**src/rtl/apb_rr_bridge_pkg.sv**
```systemverilog
// Shared types and defaults for the round-robin APB bridge.
package apb_rr_bridge_pkg;

    typedef enum logic [1:0] {StIdle, StSetup, StAccess} state_e;

    localparam int unsigned DefNReq       = 2;
    localparam int unsigned DefAddrW      = 32;
    localparam int unsigned DefDataW      = 32;
    localparam int unsigned DefTimeoutCyc = 16;

    // Index width that stays at least one bit for a single requester.
    function automatic int unsigned idx_width(input int unsigned n);
        return (n > 1) ? $clog2(n) : 1;
    endfunction

endpackage

```
**src/rtl/apb_rr_arbiter.sv**
```systemverilog
// Combinational round-robin pick: first requester at or above ptr, wrapping to 0.
module apb_rr_arbiter
    import apb_rr_bridge_pkg::*;
#(
    parameter int unsigned N_REQ = DefNReq,
    parameter int unsigned IW    = idx_width(N_REQ)
) (
    input  logic [N_REQ-1:0] req,
    input  logic [IW-1:0]    ptr,
    output logic [N_REQ-1:0] gnt,
    output logic [IW-1:0]    idx
);

    logic found;

    always_comb begin
        gnt   = '0;
        idx   = '0;
        found = 1'b0;
        // Upper segment [ptr, N_REQ) outranks the wrapped segment [0, ptr).
        for (int i = 0; i < N_REQ; i++) begin
            if (!found && req[i] && (i >= int'(ptr))) begin
                found  = 1'b1;
                gnt[i] = 1'b1;
                idx    = IW'(i);
            end
        end
        for (int i = 0; i < N_REQ; i++) begin
            if (!found && req[i] && (i < int'(ptr))) begin
                found  = 1'b1;
                gnt[i] = 1'b1;
                idx    = IW'(i);
            end
        end
    end

endmodule

```
**src/rtl/apb_rr_bridge.sv**
```systemverilog
// Multi-requester APB master: round-robin grant, SETUP/ACCESS sequencing,
// response routing and a stall timeout that abandons a hung slave.
module apb_rr_bridge
    import apb_rr_bridge_pkg::*;
#(
    parameter int unsigned N_REQ       = DefNReq,
    parameter int unsigned ADDR_W      = DefAddrW,
    parameter int unsigned DATA_W      = DefDataW,
    parameter int unsigned TIMEOUT_CYC = DefTimeoutCyc
) (
    input  logic                     PCLK,
    input  logic                     PRESETn,
    input  logic [N_REQ-1:0]         req_valid,
    output logic [N_REQ-1:0]         req_ready,
    input  logic [N_REQ-1:0]         req_write,
    input  logic [N_REQ*ADDR_W-1:0]  req_addr,
    input  logic [N_REQ*DATA_W-1:0]  req_wdata,
    output logic [N_REQ-1:0]         rsp_valid,
    output logic [DATA_W-1:0]        rsp_rdata,
    output logic                     rsp_err,
    output logic                     PSEL,
    output logic                     PENABLE,
    output logic                     PWRITE,
    output logic [ADDR_W-1:0]        PADDR,
    output logic [DATA_W-1:0]        PWDATA,
    input  logic [DATA_W-1:0]        PRDATA,
    input  logic                     PREADY,
    input  logic                     PSLVERR
);

    localparam int unsigned IW = idx_width(N_REQ);
    localparam int unsigned CW = (TIMEOUT_CYC > 0) ? $clog2(TIMEOUT_CYC + 1) : 1;

    state_e             state_q, state_d;
    logic [IW-1:0]      ptr_q, ptr_d, owner_q, owner_d, gnt_idx;
    logic [N_REQ-1:0]   gnt, rsp_valid_q, rsp_valid_d;
    logic [CW-1:0]      cnt_q, cnt_d;
    logic               psel_q, psel_d, penable_q, penable_d, pwrite_q, pwrite_d;
    logic [ADDR_W-1:0]  paddr_q, paddr_d, sel_addr;
    logic [DATA_W-1:0]  pwdata_q, pwdata_d, sel_wdata, rsp_rdata_q, rsp_rdata_d;
    logic               sel_write, rsp_err_q, rsp_err_d, timeout, done;

    apb_rr_arbiter #(
        .N_REQ (N_REQ),
        .IW    (IW)
    ) u_arb (
        .req (req_valid),
        .ptr (ptr_q),
        .gnt (gnt),
        .idx (gnt_idx)
    );

    always_comb begin
        sel_addr  = '0;
        sel_wdata = '0;
        sel_write = 1'b0;
        for (int i = 0; i < N_REQ; i++) begin
            if (gnt[i]) begin
                sel_addr  = req_addr[i*ADDR_W +: ADDR_W];
                sel_wdata = req_wdata[i*DATA_W +: DATA_W];
                sel_write = req_write[i];
            end
        end
    end

    // Fires on the edge that would make the stall count reach TIMEOUT_CYC.
    assign timeout = (TIMEOUT_CYC != 0) && (state_q == StAccess) && !PREADY &&
                     (cnt_q == CW'(TIMEOUT_CYC - 1));
    assign done    = (state_q == StAccess) && (PREADY || timeout);

    always_comb begin
        state_d     = state_q;
        ptr_d       = ptr_q;
        owner_d     = owner_q;
        cnt_d       = cnt_q;
        psel_d      = psel_q;
        penable_d   = penable_q;
        pwrite_d    = pwrite_q;
        paddr_d     = paddr_q;
        pwdata_d    = pwdata_q;
        rsp_valid_d = '0;
        rsp_rdata_d = rsp_rdata_q;
        rsp_err_d   = rsp_err_q;
        unique case (state_q)
            StIdle: begin
                if (|gnt) begin
                    state_d  = StSetup;
                    owner_d  = gnt_idx;
                    psel_d   = 1'b1;
                    pwrite_d = sel_write;
                    paddr_d  = sel_addr;
                    pwdata_d = sel_write ? sel_wdata : '0;
                end
            end
            StSetup: begin
                state_d   = StAccess;
                penable_d = 1'b1;
            end
            StAccess: begin
                if (done) begin
                    state_d     = StIdle;
                    psel_d      = 1'b0;
                    penable_d   = 1'b0;
                    cnt_d       = '0;
                    ptr_d       = (owner_q == IW'(N_REQ - 1)) ? '0 : owner_q + 1'b1;
                    rsp_valid_d = N_REQ'(1) << owner_q;
                    rsp_rdata_d = (PREADY && !pwrite_q) ? PRDATA : '0;
                    rsp_err_d   = PREADY ? PSLVERR : 1'b1;
                end else begin
                    cnt_d = cnt_q + 1'b1;
                end
            end
            default: state_d = StIdle;
        endcase
    end

    always_ff @(posedge PCLK or negedge PRESETn) begin
        if (!PRESETn) begin
            state_q     <= StIdle;
            ptr_q       <= '0;
            owner_q     <= '0;
            cnt_q       <= '0;
            psel_q      <= 1'b0;
            penable_q   <= 1'b0;
            pwrite_q    <= 1'b0;
            paddr_q     <= '0;
            pwdata_q    <= '0;
            rsp_valid_q <= '0;
            rsp_rdata_q <= '0;
            rsp_err_q   <= 1'b0;
        end else begin
            state_q     <= state_d;
            ptr_q       <= ptr_d;
            owner_q     <= owner_d;
            cnt_q       <= cnt_d;
            psel_q      <= psel_d;
            penable_q   <= penable_d;
            pwrite_q    <= pwrite_d;
            paddr_q     <= paddr_d;
            pwdata_q    <= pwdata_d;
            rsp_valid_q <= rsp_valid_d;
            rsp_rdata_q <= rsp_rdata_d;
            rsp_err_q   <= rsp_err_d;
        end
    end

    assign req_ready = (PRESETn && (state_q == StIdle)) ? gnt : '0;
    assign rsp_valid = rsp_valid_q;
    assign rsp_rdata = rsp_rdata_q;
    assign rsp_err   = rsp_err_q;
    assign PSEL      = psel_q;
    assign PENABLE   = penable_q;
    assign PWRITE    = pwrite_q;
    assign PADDR     = paddr_q;
    assign PWDATA    = pwdata_q;

endmodule

```
**config.mk**
```make
export PLATFORM = asap7
export DESIGN_NAME = apb_rr_bridge
export DESIGN_NICKNAME = d
export VERILOG_FILES = /design/src/rtl/apb_rr_bridge_pkg.sv /design/src/rtl/apb_rr_arbiter.sv /design/src/rtl/apb_rr_bridge.sv
export SDC_FILE = /design/constraint.sdc
export NUM_CORES = 1
export LEC_CHECK = 0
export ABC_AREA = 1
export BUFFER_PORTS_ARGS = -buffer_cell BUFx4_ASAP7_75t_R
export CAP_MARGIN = 20
export CORE_UTILIZATION = 50
export CORNER = BC
export CTS_CLUSTER_DIAMETER = 10
export CTS_CLUSTER_SIZE = 14
export DETAILED_ROUTE_END_ITERATION = 10
export MAX_ROUTING_LAYER = M5
export PLACE_DENSITY_LB_ADDON = 0.08
export SYNTH_ARGS = -nofsm -noshare
export SYNTH_HDL_FRONTEND = slang
export SYNTH_SLANG_ARGS = --single-unit
export TNS_END_PERCENT = 30
```
**constraint.sdc**
```tcl
# times in ps, capacitances in fF
create_clock -name PCLK -period 370 [get_ports PCLK]
set_input_delay 55.5 -clock PCLK [delete_from_list [all_inputs] [get_ports PCLK]]
set_output_delay 55.5 -clock PCLK [all_outputs]
set_load 3 [all_outputs]
```
==> results of run 1 <==
==> layer usage <==
metal	routed length, um	vias up	GRT usage
M3	950	537	0.210
M5	125	0	0.0452
M2	676	3550	0.239
M7	0	-	-
M1	-	2547	-
M4	259	144	0.0455
M6	0	0	-
==> logic make-up (layout without fill, tap and decap cells) <==
family | count (synthesis) | after routing
flops | 111 | 111
buf+inv | 186 | 445
other cells | 1 | 111
simple gates | 128 | 128
xor+xnor | 2 | 2
compound gates | 174 | 174
==> power groups by stage <==
stage                     sequential [mW]  combinational (mW)  clock [mW]
after CTS                           0.809                1.41       0.256
after detailed placement            0.823                1.41           0
after global placement              0.818                1.39           0
after floorplan                     0.809               0.956           0
final                               0.808                1.40       0.253
after global routing                0.818                1.47       0.268
==> registers in the layout, indices dropped and copies added (netlist names) <==
name / count
PADDR: 32
PENABLE: 1
PSEL: 1
PWDATA: 32
PWRITE: 1
cnt_q: 5
owner_q: 1
ptr_q: 1
rsp_err: 1
rsp_rdata: 32
rsp_valid: 2
state_q: 2
==> cell type report <==
type / instances / area (um^2)
flip-flops and latches: 111 / 42.1
clock buffers: 12 / 1.50
tie cells: 111 / 4.86
clock inverters: 4 / 0.321
fillers: 894 / 48.6
multi-input cells: 304 / 34.4
repair buffers: 283 / 28.9
inverters: 146 / 6.49
well taps: 96 / 2.80
==> placed cells by master (no fill, tap or decap), drive strengths merged <==
| master | n |
|---|---|
| BUF | 295 |
| INV | 150 |
| DFFASRHQN | 111 |
| TIEHI | 111 |
| OAI21 | 97 |
| NAND2 | 71 |
| AOI22 | 64 |
| OR4 | 32 |
| NOR2 | 16 |
| AOI21 | 9 |
| AND3 | 4 |
| AND2 | 4 |
| AO21 | 2 |
| NAND3 | 1 |
| AOI211 | 1 |
| XOR2 | 1 |
| XNOR2 | 1 |
| OA21 | 1 |
==> stage by stage <==
step / power, mW / hold WS (ps)
after CTS: 2.47 / 19.1
after global placement: 2.21 / 37.7
after detailed placement: 2.23 / 38.1
final: 2.46 / 15.6
after floorplan: 1.76 / 36.9
after global routing: 2.55 / 14.2
==> worst min path at each step <==
stage / start / to / slack, ps
2_1_floorplan: rsp_rdata[26]$_DFFE_PN0P_ / rsp_rdata[26]$_DFFE_PN0P_ / 37
3_3_place_gp: rsp_rdata[24]$_DFFE_PN0P_ / rsp_rdata[24]$_DFFE_PN0P_ / 38
3_5_place_dp: rsp_rdata[23]$_DFFE_PN0P_ / rsp_rdata[23]$_DFFE_PN0P_ / 38
4_1_cts: req_wdata[51] / PWDATA[19]$_DFFE_PN0P_ / 19
5_1_grt: PRESETn / PWDATA[25]$_DFFE_PN0P_ / 14
6_report: PRESETn / PWDATA[23]$_DFFE_PN0P_ / 16
==> reports/summary.md, run 1 <==
- **run status** complete, no violations
- **critical-path cell list** NAND2x2 > AND2x2 > AND3x1 > BUFx4
- **portion of total power attributed to sequential cells** 0.328
- **Max FO, Critical Path** 11
- **transition at the pin with the smallest max-transition slack** 134 ps
- **worst setup margin** 110 ps
- **CTS root buf** BUFx4
- **clock tree buffer depth** 2
- **# Post-CTS Setup Buffers** 0
- **post-detailed-placement cell area** 120 um^2
- **CTS sink cnt** 111
- **critical path startpoint category** register
- **Mapped Area** 87.1 um^2
- **minimum clock period** 260 ps
- **start of the worst register-to-register path** state_q[1]$_DFFE_PN0P_
- **count of cells along the worst register-to-register path** 6
- **total placed cells including tap cells** 1051
- **total negative slack for setup checks** 0 ps
- **Core Region** 170 um^2
- **Fin. Hold Viols** 0
- **VDD IR max** 5990 uV
- **final core occ** 0.714
- **unrepaired setup endpoints after global routing** no
- **last weighted congestion value of the routability-driven placer** 0.661
- **complex-gate fraction of the synthesized area** 0.254
- **CTS H-Tree Depth** 3
- **Via Count** 6778
- **category of the critical setup timing path** register to output port
- **number of detailed-routing iterations run before antenna repair** 4
- **master of the slowest instance on the critical path** DFFASRHQNx1
- **remaining design rule violation count** 0
- **Reg2Reg Setup Slack** 120 ps
- **worst setup path startpoint** ptr_q$_DFFE_PN0P_
- **register clock-pin slew on the reported worst setup and hold paths** 23 ps
- **# resized after CTS** 0
- **row count** 48
- **relative max-transition margin** 0.582
- **Ant. Diodes** 0
- **Pwr Density** 20300 nW/um^2
- **cell count after synthesis** 602
- **overall routed net length** 2010 um
- **Worst setup endpoint** req_ready[1]
- **Clock power frac** 0.103
- **Total Routing Usage GR** 0.142
- **worst hold-check path type** primary input to async pin
- **chip width** 15.2 um
- **Die Height** 15.2 um
- **Crit path buffers/inverters** 1
- **post-synth top area share** 0.483
- **initial core utilization** 0.512
- **worst reg2reg endpoint** PWDATA[9]$_DFFE_PN0P_
- **main area contributors after synthesis** DFFASRHQNx1 (48%), OAI21x1 (13%), AOI22x1 (11%)
- **net switching power figure** 1.06 mW
- **final setup violation count** 0
- **cell depth of the worst setup path** 4
- **maxcap violations** 0
- **clock latency of the later-clocked register in the worst-skew pair** 49 ps
- **Detail Route Antenna Nets** 0
- **num ports** 272
- **I/O Buffers** 271
- **final critical-path share of the clock period** 0.702
- **Non-Filler Instances** 1067
- **Detailed Place HPWL** 1640 um
- **worst clock skew** 3.31 ps
- **maximum number of pins on one net before global-route repair** 66
- **leading register cell type out of synthesis** DFFASRHQNx1
- **fraction of layout cells with a size suffix above 1** 0.323
- **leak pwr** 57.7 nW
- **GRT Residual Overflow** 0
- **wire length of the first global-routing pass** 3260 um
- **maximum operating frequency** 3.85 GHz
- **DRC violation total after the first TritonRoute iteration** 136
- **die area** 231 um^2
- **top cell type by total area after synthesis** DFFASRHQNx1
- **internal power** 1.40 mW
- **via count of the first global-routing pass** 6821
- **routed len/inst** 1.89 um
- **sequential-to-total area share from yosys stat** 0.483
- **cts bufs inserted** 9
- **post-route cell area** 121 um^2
- **area share of fa/ha/maj cells after synthesis** 0
- **power share of the combinational group** 0.569
- **cell class contributing the biggest share of worst-path delay** simple AND/OR/NAND/NOR gates
- **most frequent cells after synthesis** INVx1 (142), DFFASRHQNx1 (111), OAI21x1 (97)
- **combinational family with the most area after synthesis** compound AO/OA/AOI/OAI gates
- **switching power share of the total** 0.430
- **peak per-stage delay on the critical path** 53 ps
- **post-place setup slack** 119 ps
- **endpoint type of the worst setup path** output port
- **layout net count** 1134
- **Synth cell types** 27
- **Hold Buf Count CTS** 0
- **via-per-instance ratio** 6.35
- **Arr. time, crit path** 204 ps
- **Avg Synthesized Cell Area** 0.145 um^2
- **Async S/R FF share, synth** 1.00
- **flops & latches, synth** 111
- **data required time of the critical path** 315 ps
- **Area Overhead vs Synth** 39.5%
- **Yosys Warn Count** 1
- **synthesized-area fraction occupied by xor and xnor cells** 0.00368
- **CTS tree** built
- **count of final max-slew check failures** 0
- **share of synthesized cell area in and, or, nand and nor gates** 0.137
- **cell with the most instances after synthesis** INVx1
Power figures use the tool's default switching activity.
==> run 2, diff against run 1 <==
--- a/config.mk
+++ b/config.mk
@@ -5,10 +5,10 @@
 export SDC_FILE = /design/constraint.sdc
 export NUM_CORES = 1
 export LEC_CHECK = 0
-export ABC_AREA = 1
+export ABC_AREA = 0
 export BUFFER_PORTS_ARGS = -buffer_cell BUFx4_ASAP7_75t_R
 export CAP_MARGIN = 20
-export CORE_UTILIZATION = 50
+export CORE_UTILIZATION = 49
 export CORNER = BC
 export CTS_CLUSTER_DIAMETER = 10
 export CTS_CLUSTER_SIZE = 14
==> constraint.sdc (replaced) <==
# times in ps, capacitances in fF
create_clock -name PCLK -period 270 [get_ports PCLK]
set_input_delay 40.5 -clock PCLK [delete_from_list [all_inputs] [get_ports PCLK]]
set_output_delay 40.5 -clock PCLK [all_outputs]
set_load 3 [all_outputs]
==> run 2 against run 1 <==
  * Core utilization increased by 2.1 points
  * Count of clock-buffer cells in the layout decreased by 2
  * Flip-flop and latch count unchanged
  * Clock power increased by 28%
  * First-iteration DRC count increased by 16%
  * Critical endpoint is now req_ready[0]
  * Sequential share of layout area increased by 3.5 points
  * Die area decreased by 9.9%
==> reports/summary.md, run 2 <==
- **most used cells in the layout excluding fill and tap cells** BUFx4 (280), DFFASRHQNx1 (111), TIEHIx1 (111), INVx1 (110), AO21x1 (43)
- **final setup violation count** 0
- **leak pwr** 51.0 nW
- **Synth cell types** 24
- **Avg Synthesized Cell Area** 0.161 um^2
- **CTS root buf** BUFx4
- **die area** 208 um^2
- **worst clock skew** 4.74 ps
- **Core Region** 150 um^2
- **Detail Route Antenna Nets** 0
- **minimum clock period** 260 ps
- **CTS tree** built
- **Arr. time, crit path** 220 ps
- **total negative slack for setup checks** 0 ps
- **layout net count** 1003
- **sequential-to-total area share from yosys stat** 0.556
- **top cell type by total area after synthesis** DFFASRHQNx1
- **wire length of the first global-routing pass** 3000 um
- **num ports** 272
- **post-synth top area share** 0.556
- **Detailed Place HPWL** 1480 um
- **worst hold-check path type** primary input to register
- **worst hold slack** 5.72 ps
- **most frequent cells after synthesis** DFFASRHQNx1 (111), INVx1 (110), AO21x1 (43)
- **number of fill cells in the layout** 789
- **leading register cell type out of synthesis** DFFASRHQNx1
- **number of detailed-routing iterations run before antenna repair** 4
- **via-per-instance ratio** 6.63
- **overall routed net length** 1900 um
- **DRC violation total after the first TritonRoute iteration** 158
- **chip width** 14.4 um
- **Ant. Diodes** 0
- **Area Overhead vs Synth** 46.0%
- **Pwr Density** 28300 nW/um^2
- **GRT Residual Overflow** 0
- **cell count after synthesis** 470
- **Mapped Area** 75.6 um^2
- **transition at the pin with the smallest max-transition slack** 221 ps
- **run status** complete, no violations
- **clock tree buffer depth** 2
- **relative max-transition margin** 0.310
- **clock latency of the later-clocked register in the worst-skew pair** 50 ps
- **maxcap violations** 0
- **final critical-path share of the clock period** 0.964
- **count of final max-slew check failures** 0
- **I/O Buffers** 271
- **maximum number of pins on one net before global-route repair** 112
- **category of the critical setup timing path** register to output port
- **cell with the most instances after synthesis** DFFASRHQNx1
- **endpoint type of the worst setup path** output port
- **Async S/R FF share, synth** 1.00
- **# resized after CTS** 0
- **unrepaired setup endpoints after global routing** no
- **Via Count** 6168
- **fraction of layout cells with a size suffix above 1** 0.408
- **main area contributors after synthesis** DFFASRHQNx1 (56%), AO222x2 (6.5%), AOI22x1 (6.4%)
- **Die Height** 14.4 um
- **register clock-pin slew on the reported worst setup and hold paths** 24 ps
- **most common cell after layout, fill and taps aside** BUFx4
- **critical path startpoint category** register
- **last weighted congestion value of the routability-driven placer** 0.665
- **via count of the first global-routing pass** 5962
- **cts bufs inserted** 9
- **initial core utilization** 0.503
- **row count** 45
- **CTS sink cnt** 111
- **remaining design rule violation count** 0
- **VDD IR max** 7220 uV
- **routed len/inst** 2.04 um
- **CTS H-Tree Depth** 3
- **data required time of the critical path** 230 ps
- **Fin. Hold Viols** 0
- **Total Routing Usage GR** 0.145
- **Yosys Warn Count** 1
- **flops & latches, synth** 111
- **Max FO, Critical Path** 7
- **maximum operating frequency** 3.84 GHz
run 2: cell types whose count changed in the layout (fill, tap and decap cells not counted), moves of 4 or more:
cell     before  now
OAI22x1       0   33
OAI21x1      97    3
AOI22x1      64   33
OR4x1        32    2
AO21x1        2   43
AND4x1        0   33
AOI21x1       9    1
OA21x2        1    6
AO222x2       0   28
AO32x1        0    4
INVx1       142  110
NAND2x1      69    6
NOR2x1       14    3
run 2: worst max-delay path, stage by stage, from the launching register on:
cell and delay, ps:
DFFASRHQNx1 57, AND2x4 21, OAI21x1 7, INVx2 8
OA211x2 37, AND2x2 19, BUFx4 19
run 2: per-stage QoR:
step           power, mW  cell area (um^2)   util  cells  worst slack, ps
2_1_floorplan       2.18              80.4      -    580             55.3
3_3_place_gp        2.80               109  0.723    913             54.3
3_5_place_dp        2.81               109  0.723    913             51.2
4_1_cts             3.12               110  0.734    929             6.27
5_1_grt             3.22               110  0.735    930             1.27
6_report            3.12               110  0.735    930             9.74
run 2: logic make-up (layout without fill, tap and decap cells):
group / after synthesis / in the layout / share of synthesized area
AOI/OAI and AO/OA: 152 / 152 / 0.264
and+or+nand+nor: 57 / 57 / 0.0735
other: 1 / 111 / 0.000578
buffers and inverters: 149 / 409 / 0.106
DFF: 111 / 111 / 0.556
run 2: cell type report:
type                    count  area [um^2]  share of cell area
flip-flops and latches    111         42.1               0.381
repair buffers            282         28.9               0.261
multi-input cells         209         25.5               0.231
inverters                 111         4.87              0.0441
tie cells                 111         4.86              0.0440
well taps                  90         2.62              0.0238
clock buffers              10         1.09             0.00991
clock inverters             6        0.510             0.00462
run 2: layer usage:
layer,part of all wire,wire (um),track usage
M4,0.13,244,0.0487
M3,0.44,845,0.204
M7,0,0,-
M6,0,0,-
M5,0.090,170,0.0647
M2,0.34,638,0.237
run 2: final timing paths:
check | cells after the start | to | slack [ps] | from
hold / removal | 3 | PWDATA[3]$_DFFE_PN0P_ | 6 | req_wdata[3]
hold reg to reg | 1 | PWRITE$_DFFE_PN0P_ | 38 | PWRITE$_DFFE_PN0P_
min in group asynchronous | 2 | PADDR[21]$_DFFE_PN0P_ | 7 | PRESETn
setup reg to reg | 7 | PWDATA[25]$_DFFE_PN0P_ | 48 | state_q[0]$_DFFE_PN0P_
setup / recovery | 6 | req_ready[0] | 10 | state_q[0]$_DFFE_PN0P_
max in group asynchronous | 2 | cnt_q[2]$_DFFE_PN0P_ | 190 | PRESETn
run 2: power breakdown:
group | total (mW) | switching, mW | internal (mW)
clock network | 0.323 | 0.211 | 0.112
logic | 1.70 | 0.864 | 0.836
registers | 1.10 | 0.144 | 0.952
run 2: repair_timing:
item                       in CTS  in global routing
setup endpoints to repair       0                  1
setup buffers                   0                  1
hold buffers                    0                  0
==> run 3, diff against run 2 <==
--- a/config.mk
+++ b/config.mk
@@ -8,7 +8,9 @@
 export ABC_AREA = 0
 export BUFFER_PORTS_ARGS = -buffer_cell BUFx4_ASAP7_75t_R
 export CAP_MARGIN = 20
-export CORE_UTILIZATION = 49
+export CELL_PAD_IN_SITES_DETAIL_PLACEMENT = 1
+export CELL_PAD_IN_SITES_GLOBAL_PLACEMENT = 1
+export CORE_UTILIZATION = 30
 export CORNER = BC
 export CTS_CLUSTER_DIAMETER = 10
 export CTS_CLUSTER_SIZE = 14
==> run 3 against run 2 <==
  * Cell area rose by 1.4%
  * Sequential power barely moved
  * Core utilization fell by 28 points
  * Non-clock buffer count rose by 3
  * First-iteration DRC count fell by 25%
  * Fmax rose by 0.67%
  * Setup slack improved by 1.7 ps
  * Critical path type unchanged
  * Routed wire length rose by 14%
==> reports/summary.md, run 3 (synthesis gave the netlist of run 2 again) <==
- **fraction of layout cells with a size suffix above 1** 0.410
- **critical-path cell list** AND2x4 > OAI21x1 > INVx2 > OA211x2 > AND2x2 > BUFx4
- **Core Region** 248 um^2
- **Hold Buf Count CTS** 0
- **Area Overhead vs Synth** 48.0%
- **DRC violation total after the first TritonRoute iteration** 119
- **Fin. Hold Viols** 0
- **last weighted congestion value of the routability-driven placer** 0.567
- **Detailed Place HPWL** 1670 um
- **relative max-transition margin** 0.333
- **post-route cell area** 112 um^2
- **Arr. time, crit path** 218 ps
- **chip width** 17.9 um
- **maxcap violations** 0
- **leak pwr** 51.4 nW
- **category of the critical setup timing path** register to output port
- **final total power** 3.14 mW
- **endpoint type of the worst setup path** output port
- **transition at the pin with the smallest max-transition slack** 214 ps
- **routed len/inst** 2.26 um
- **layout net count** 1006
- **unrepaired setup endpoints after global routing** no
- **CTS H-Tree Depth** 3
- **total negative slack for setup checks** 0 ps
- **post-place setup slack** 31.1 ps
- **Via Count** 6224
- **Pwr Density** 28000 nW/um^2
- **via count of the first global-routing pass** 6295
- **num ports** 272
- **post-detailed-placement cell area** 110 um^2
- **maximum number of pins on one net before global-route repair** 112
- **Crit path buffers/inverters** 2
- **maximum operating frequency** 3.87 GHz
- **minimum clock period** 259 ps
- **overall routed net length** 2160 um
- **Max FO, Critical Path** 16
- **CTS sink cnt** 111
- **CTS tree** built
- **most common cell after layout, fill and taps aside** BUFx4
- **final core occ** 0.452
- **remaining design rule violation count** 0
- **row count** 58
- **clock tree buffer depth** 2
- **via-per-instance ratio** 6.49
- **initial core utilization** 0.305
- **Detail Route Antenna Nets** 0
- **final critical-path share of the clock period** 0.958
- **critical path startpoint category** register
- **Total Routing Usage GR** 0.106
- **data required time of the critical path** 230 ps
- **cell class contributing the biggest share of worst-path delay** compound AO/OA/AOI/OAI gates
- **final setup violation count** 0
- **Ant. Diodes** 0
- **I/O Buffers** 271
- **clock latency of the later-clocked register in the worst-skew pair** 52 ps
- **register clock-pin slew on the reported worst setup and hold paths** 26 ps
- **start of the worst register-to-register path** state_q[0]$_DFFE_PN0P_
- **master of the slowest instance on the critical path** DFFASRHQNx1
- **count of final max-slew check failures** 0
- **count of cells along the worst register-to-register path** 7
- **Reg2Reg Setup Slack** 43 ps
- **CTS root buf** BUFx4
- **wire length of the first global-routing pass** 3360 um
- **number of fill cells in the layout** 1582
- **die area** 320 um^2
- **most used cells in the layout excluding fill and tap cells** BUFx4 (280), DFFASRHQNx1 (111), TIEHIx1 (111), INVx1 (110), AO21x1 (43)
- **# resized after CTS** 0
- **Die Height** 17.9 um
- **worst setup margin** 11.5 ps
- **cts bufs inserted** 9
- **GRT Residual Overflow** 0
- **worst clock skew** 5.74 ps
- **worst reg2reg endpoint** PWDATA[31]$_DFFE_PN0P_
- **worst hold-check path type** primary input to async pin
- **# Post-CTS Setup Buffers** 1
- **run status** complete, no violations
- **VDD IR max** 6880 uV
- **peak per-stage delay on the critical path** 47 ps
- **number of detailed-routing iterations run before antenna repair** 4
[run 3: worst max-delay path by stage]
stage | cells past startpoint | start | slack [ps] | to
6_report | 6 | state_q[1]$_DFFE_PN0P_ | 11 | req_ready[0]
5_1_grt | 6 | state_q[1]$_DFFE_PN0P_ | 1 | req_ready[0]
4_1_cts | 6 | state_q[1]$_DFFE_PN0P_ | 7 | req_ready[0]
2_1_floorplan | 7 | state_q[0]$_DFFE_PN0P_ | 55 | req_ready[0]
3_5_place_dp | 7 | state_q[0]$_DFFE_PN0P_ | 31 | PWDATA[31]$_DFFE_PN0P_
3_3_place_gp | 7 | state_q[0]$_DFFE_PN0P_ | 34 | PWDATA[24]$_DFFE_PN0P_
[run 3: metal layers]
metal	up-vias	global-route usage	routed length, um
M1	2273	-	-
M2	3377	0.181	837
M3	411	0.150	968
M4	163	0.0312	184
M5	0	0.0439	173
M6	0	-	0
M7	-	-	0
[run 3: layout make-up]
| type | count | area [um^2] | share of cell area |
|---|---|---|---|
| clock buffer | 9 | 0.919 | 0.00821 |
| tap | 116 | 3.38 | 0.0302 |
| inverter | 111 | 4.87 | 0.0435 |
| multi-input combinational | 209 | 25.5 | 0.228 |
| tie | 111 | 4.86 | 0.0434 |
| sequential | 111 | 42.1 | 0.376 |
| timing repair buffer | 285 | 29.2 | 0.261 |
| clock inverter | 7 | 1.09 | 0.00977 |
[run 3: where the power goes]
part	internal, mW	switching (mW)
Clock	0.101	0.225
Sequential	0.952	0.148
Combinational	0.843	0.868
Total	1.90	1.24
[run 3: through the flow]
stage | hold slack [ps] | instances
2_1_floorplan | 23.6 | 580
3_3_place_gp | 38.5 | 942
3_5_place_dp | 38.5 | 942
4_1_cts | 2.78 | 959
5_1_grt | 0.877 | 959
6_report | 3.44 | 959
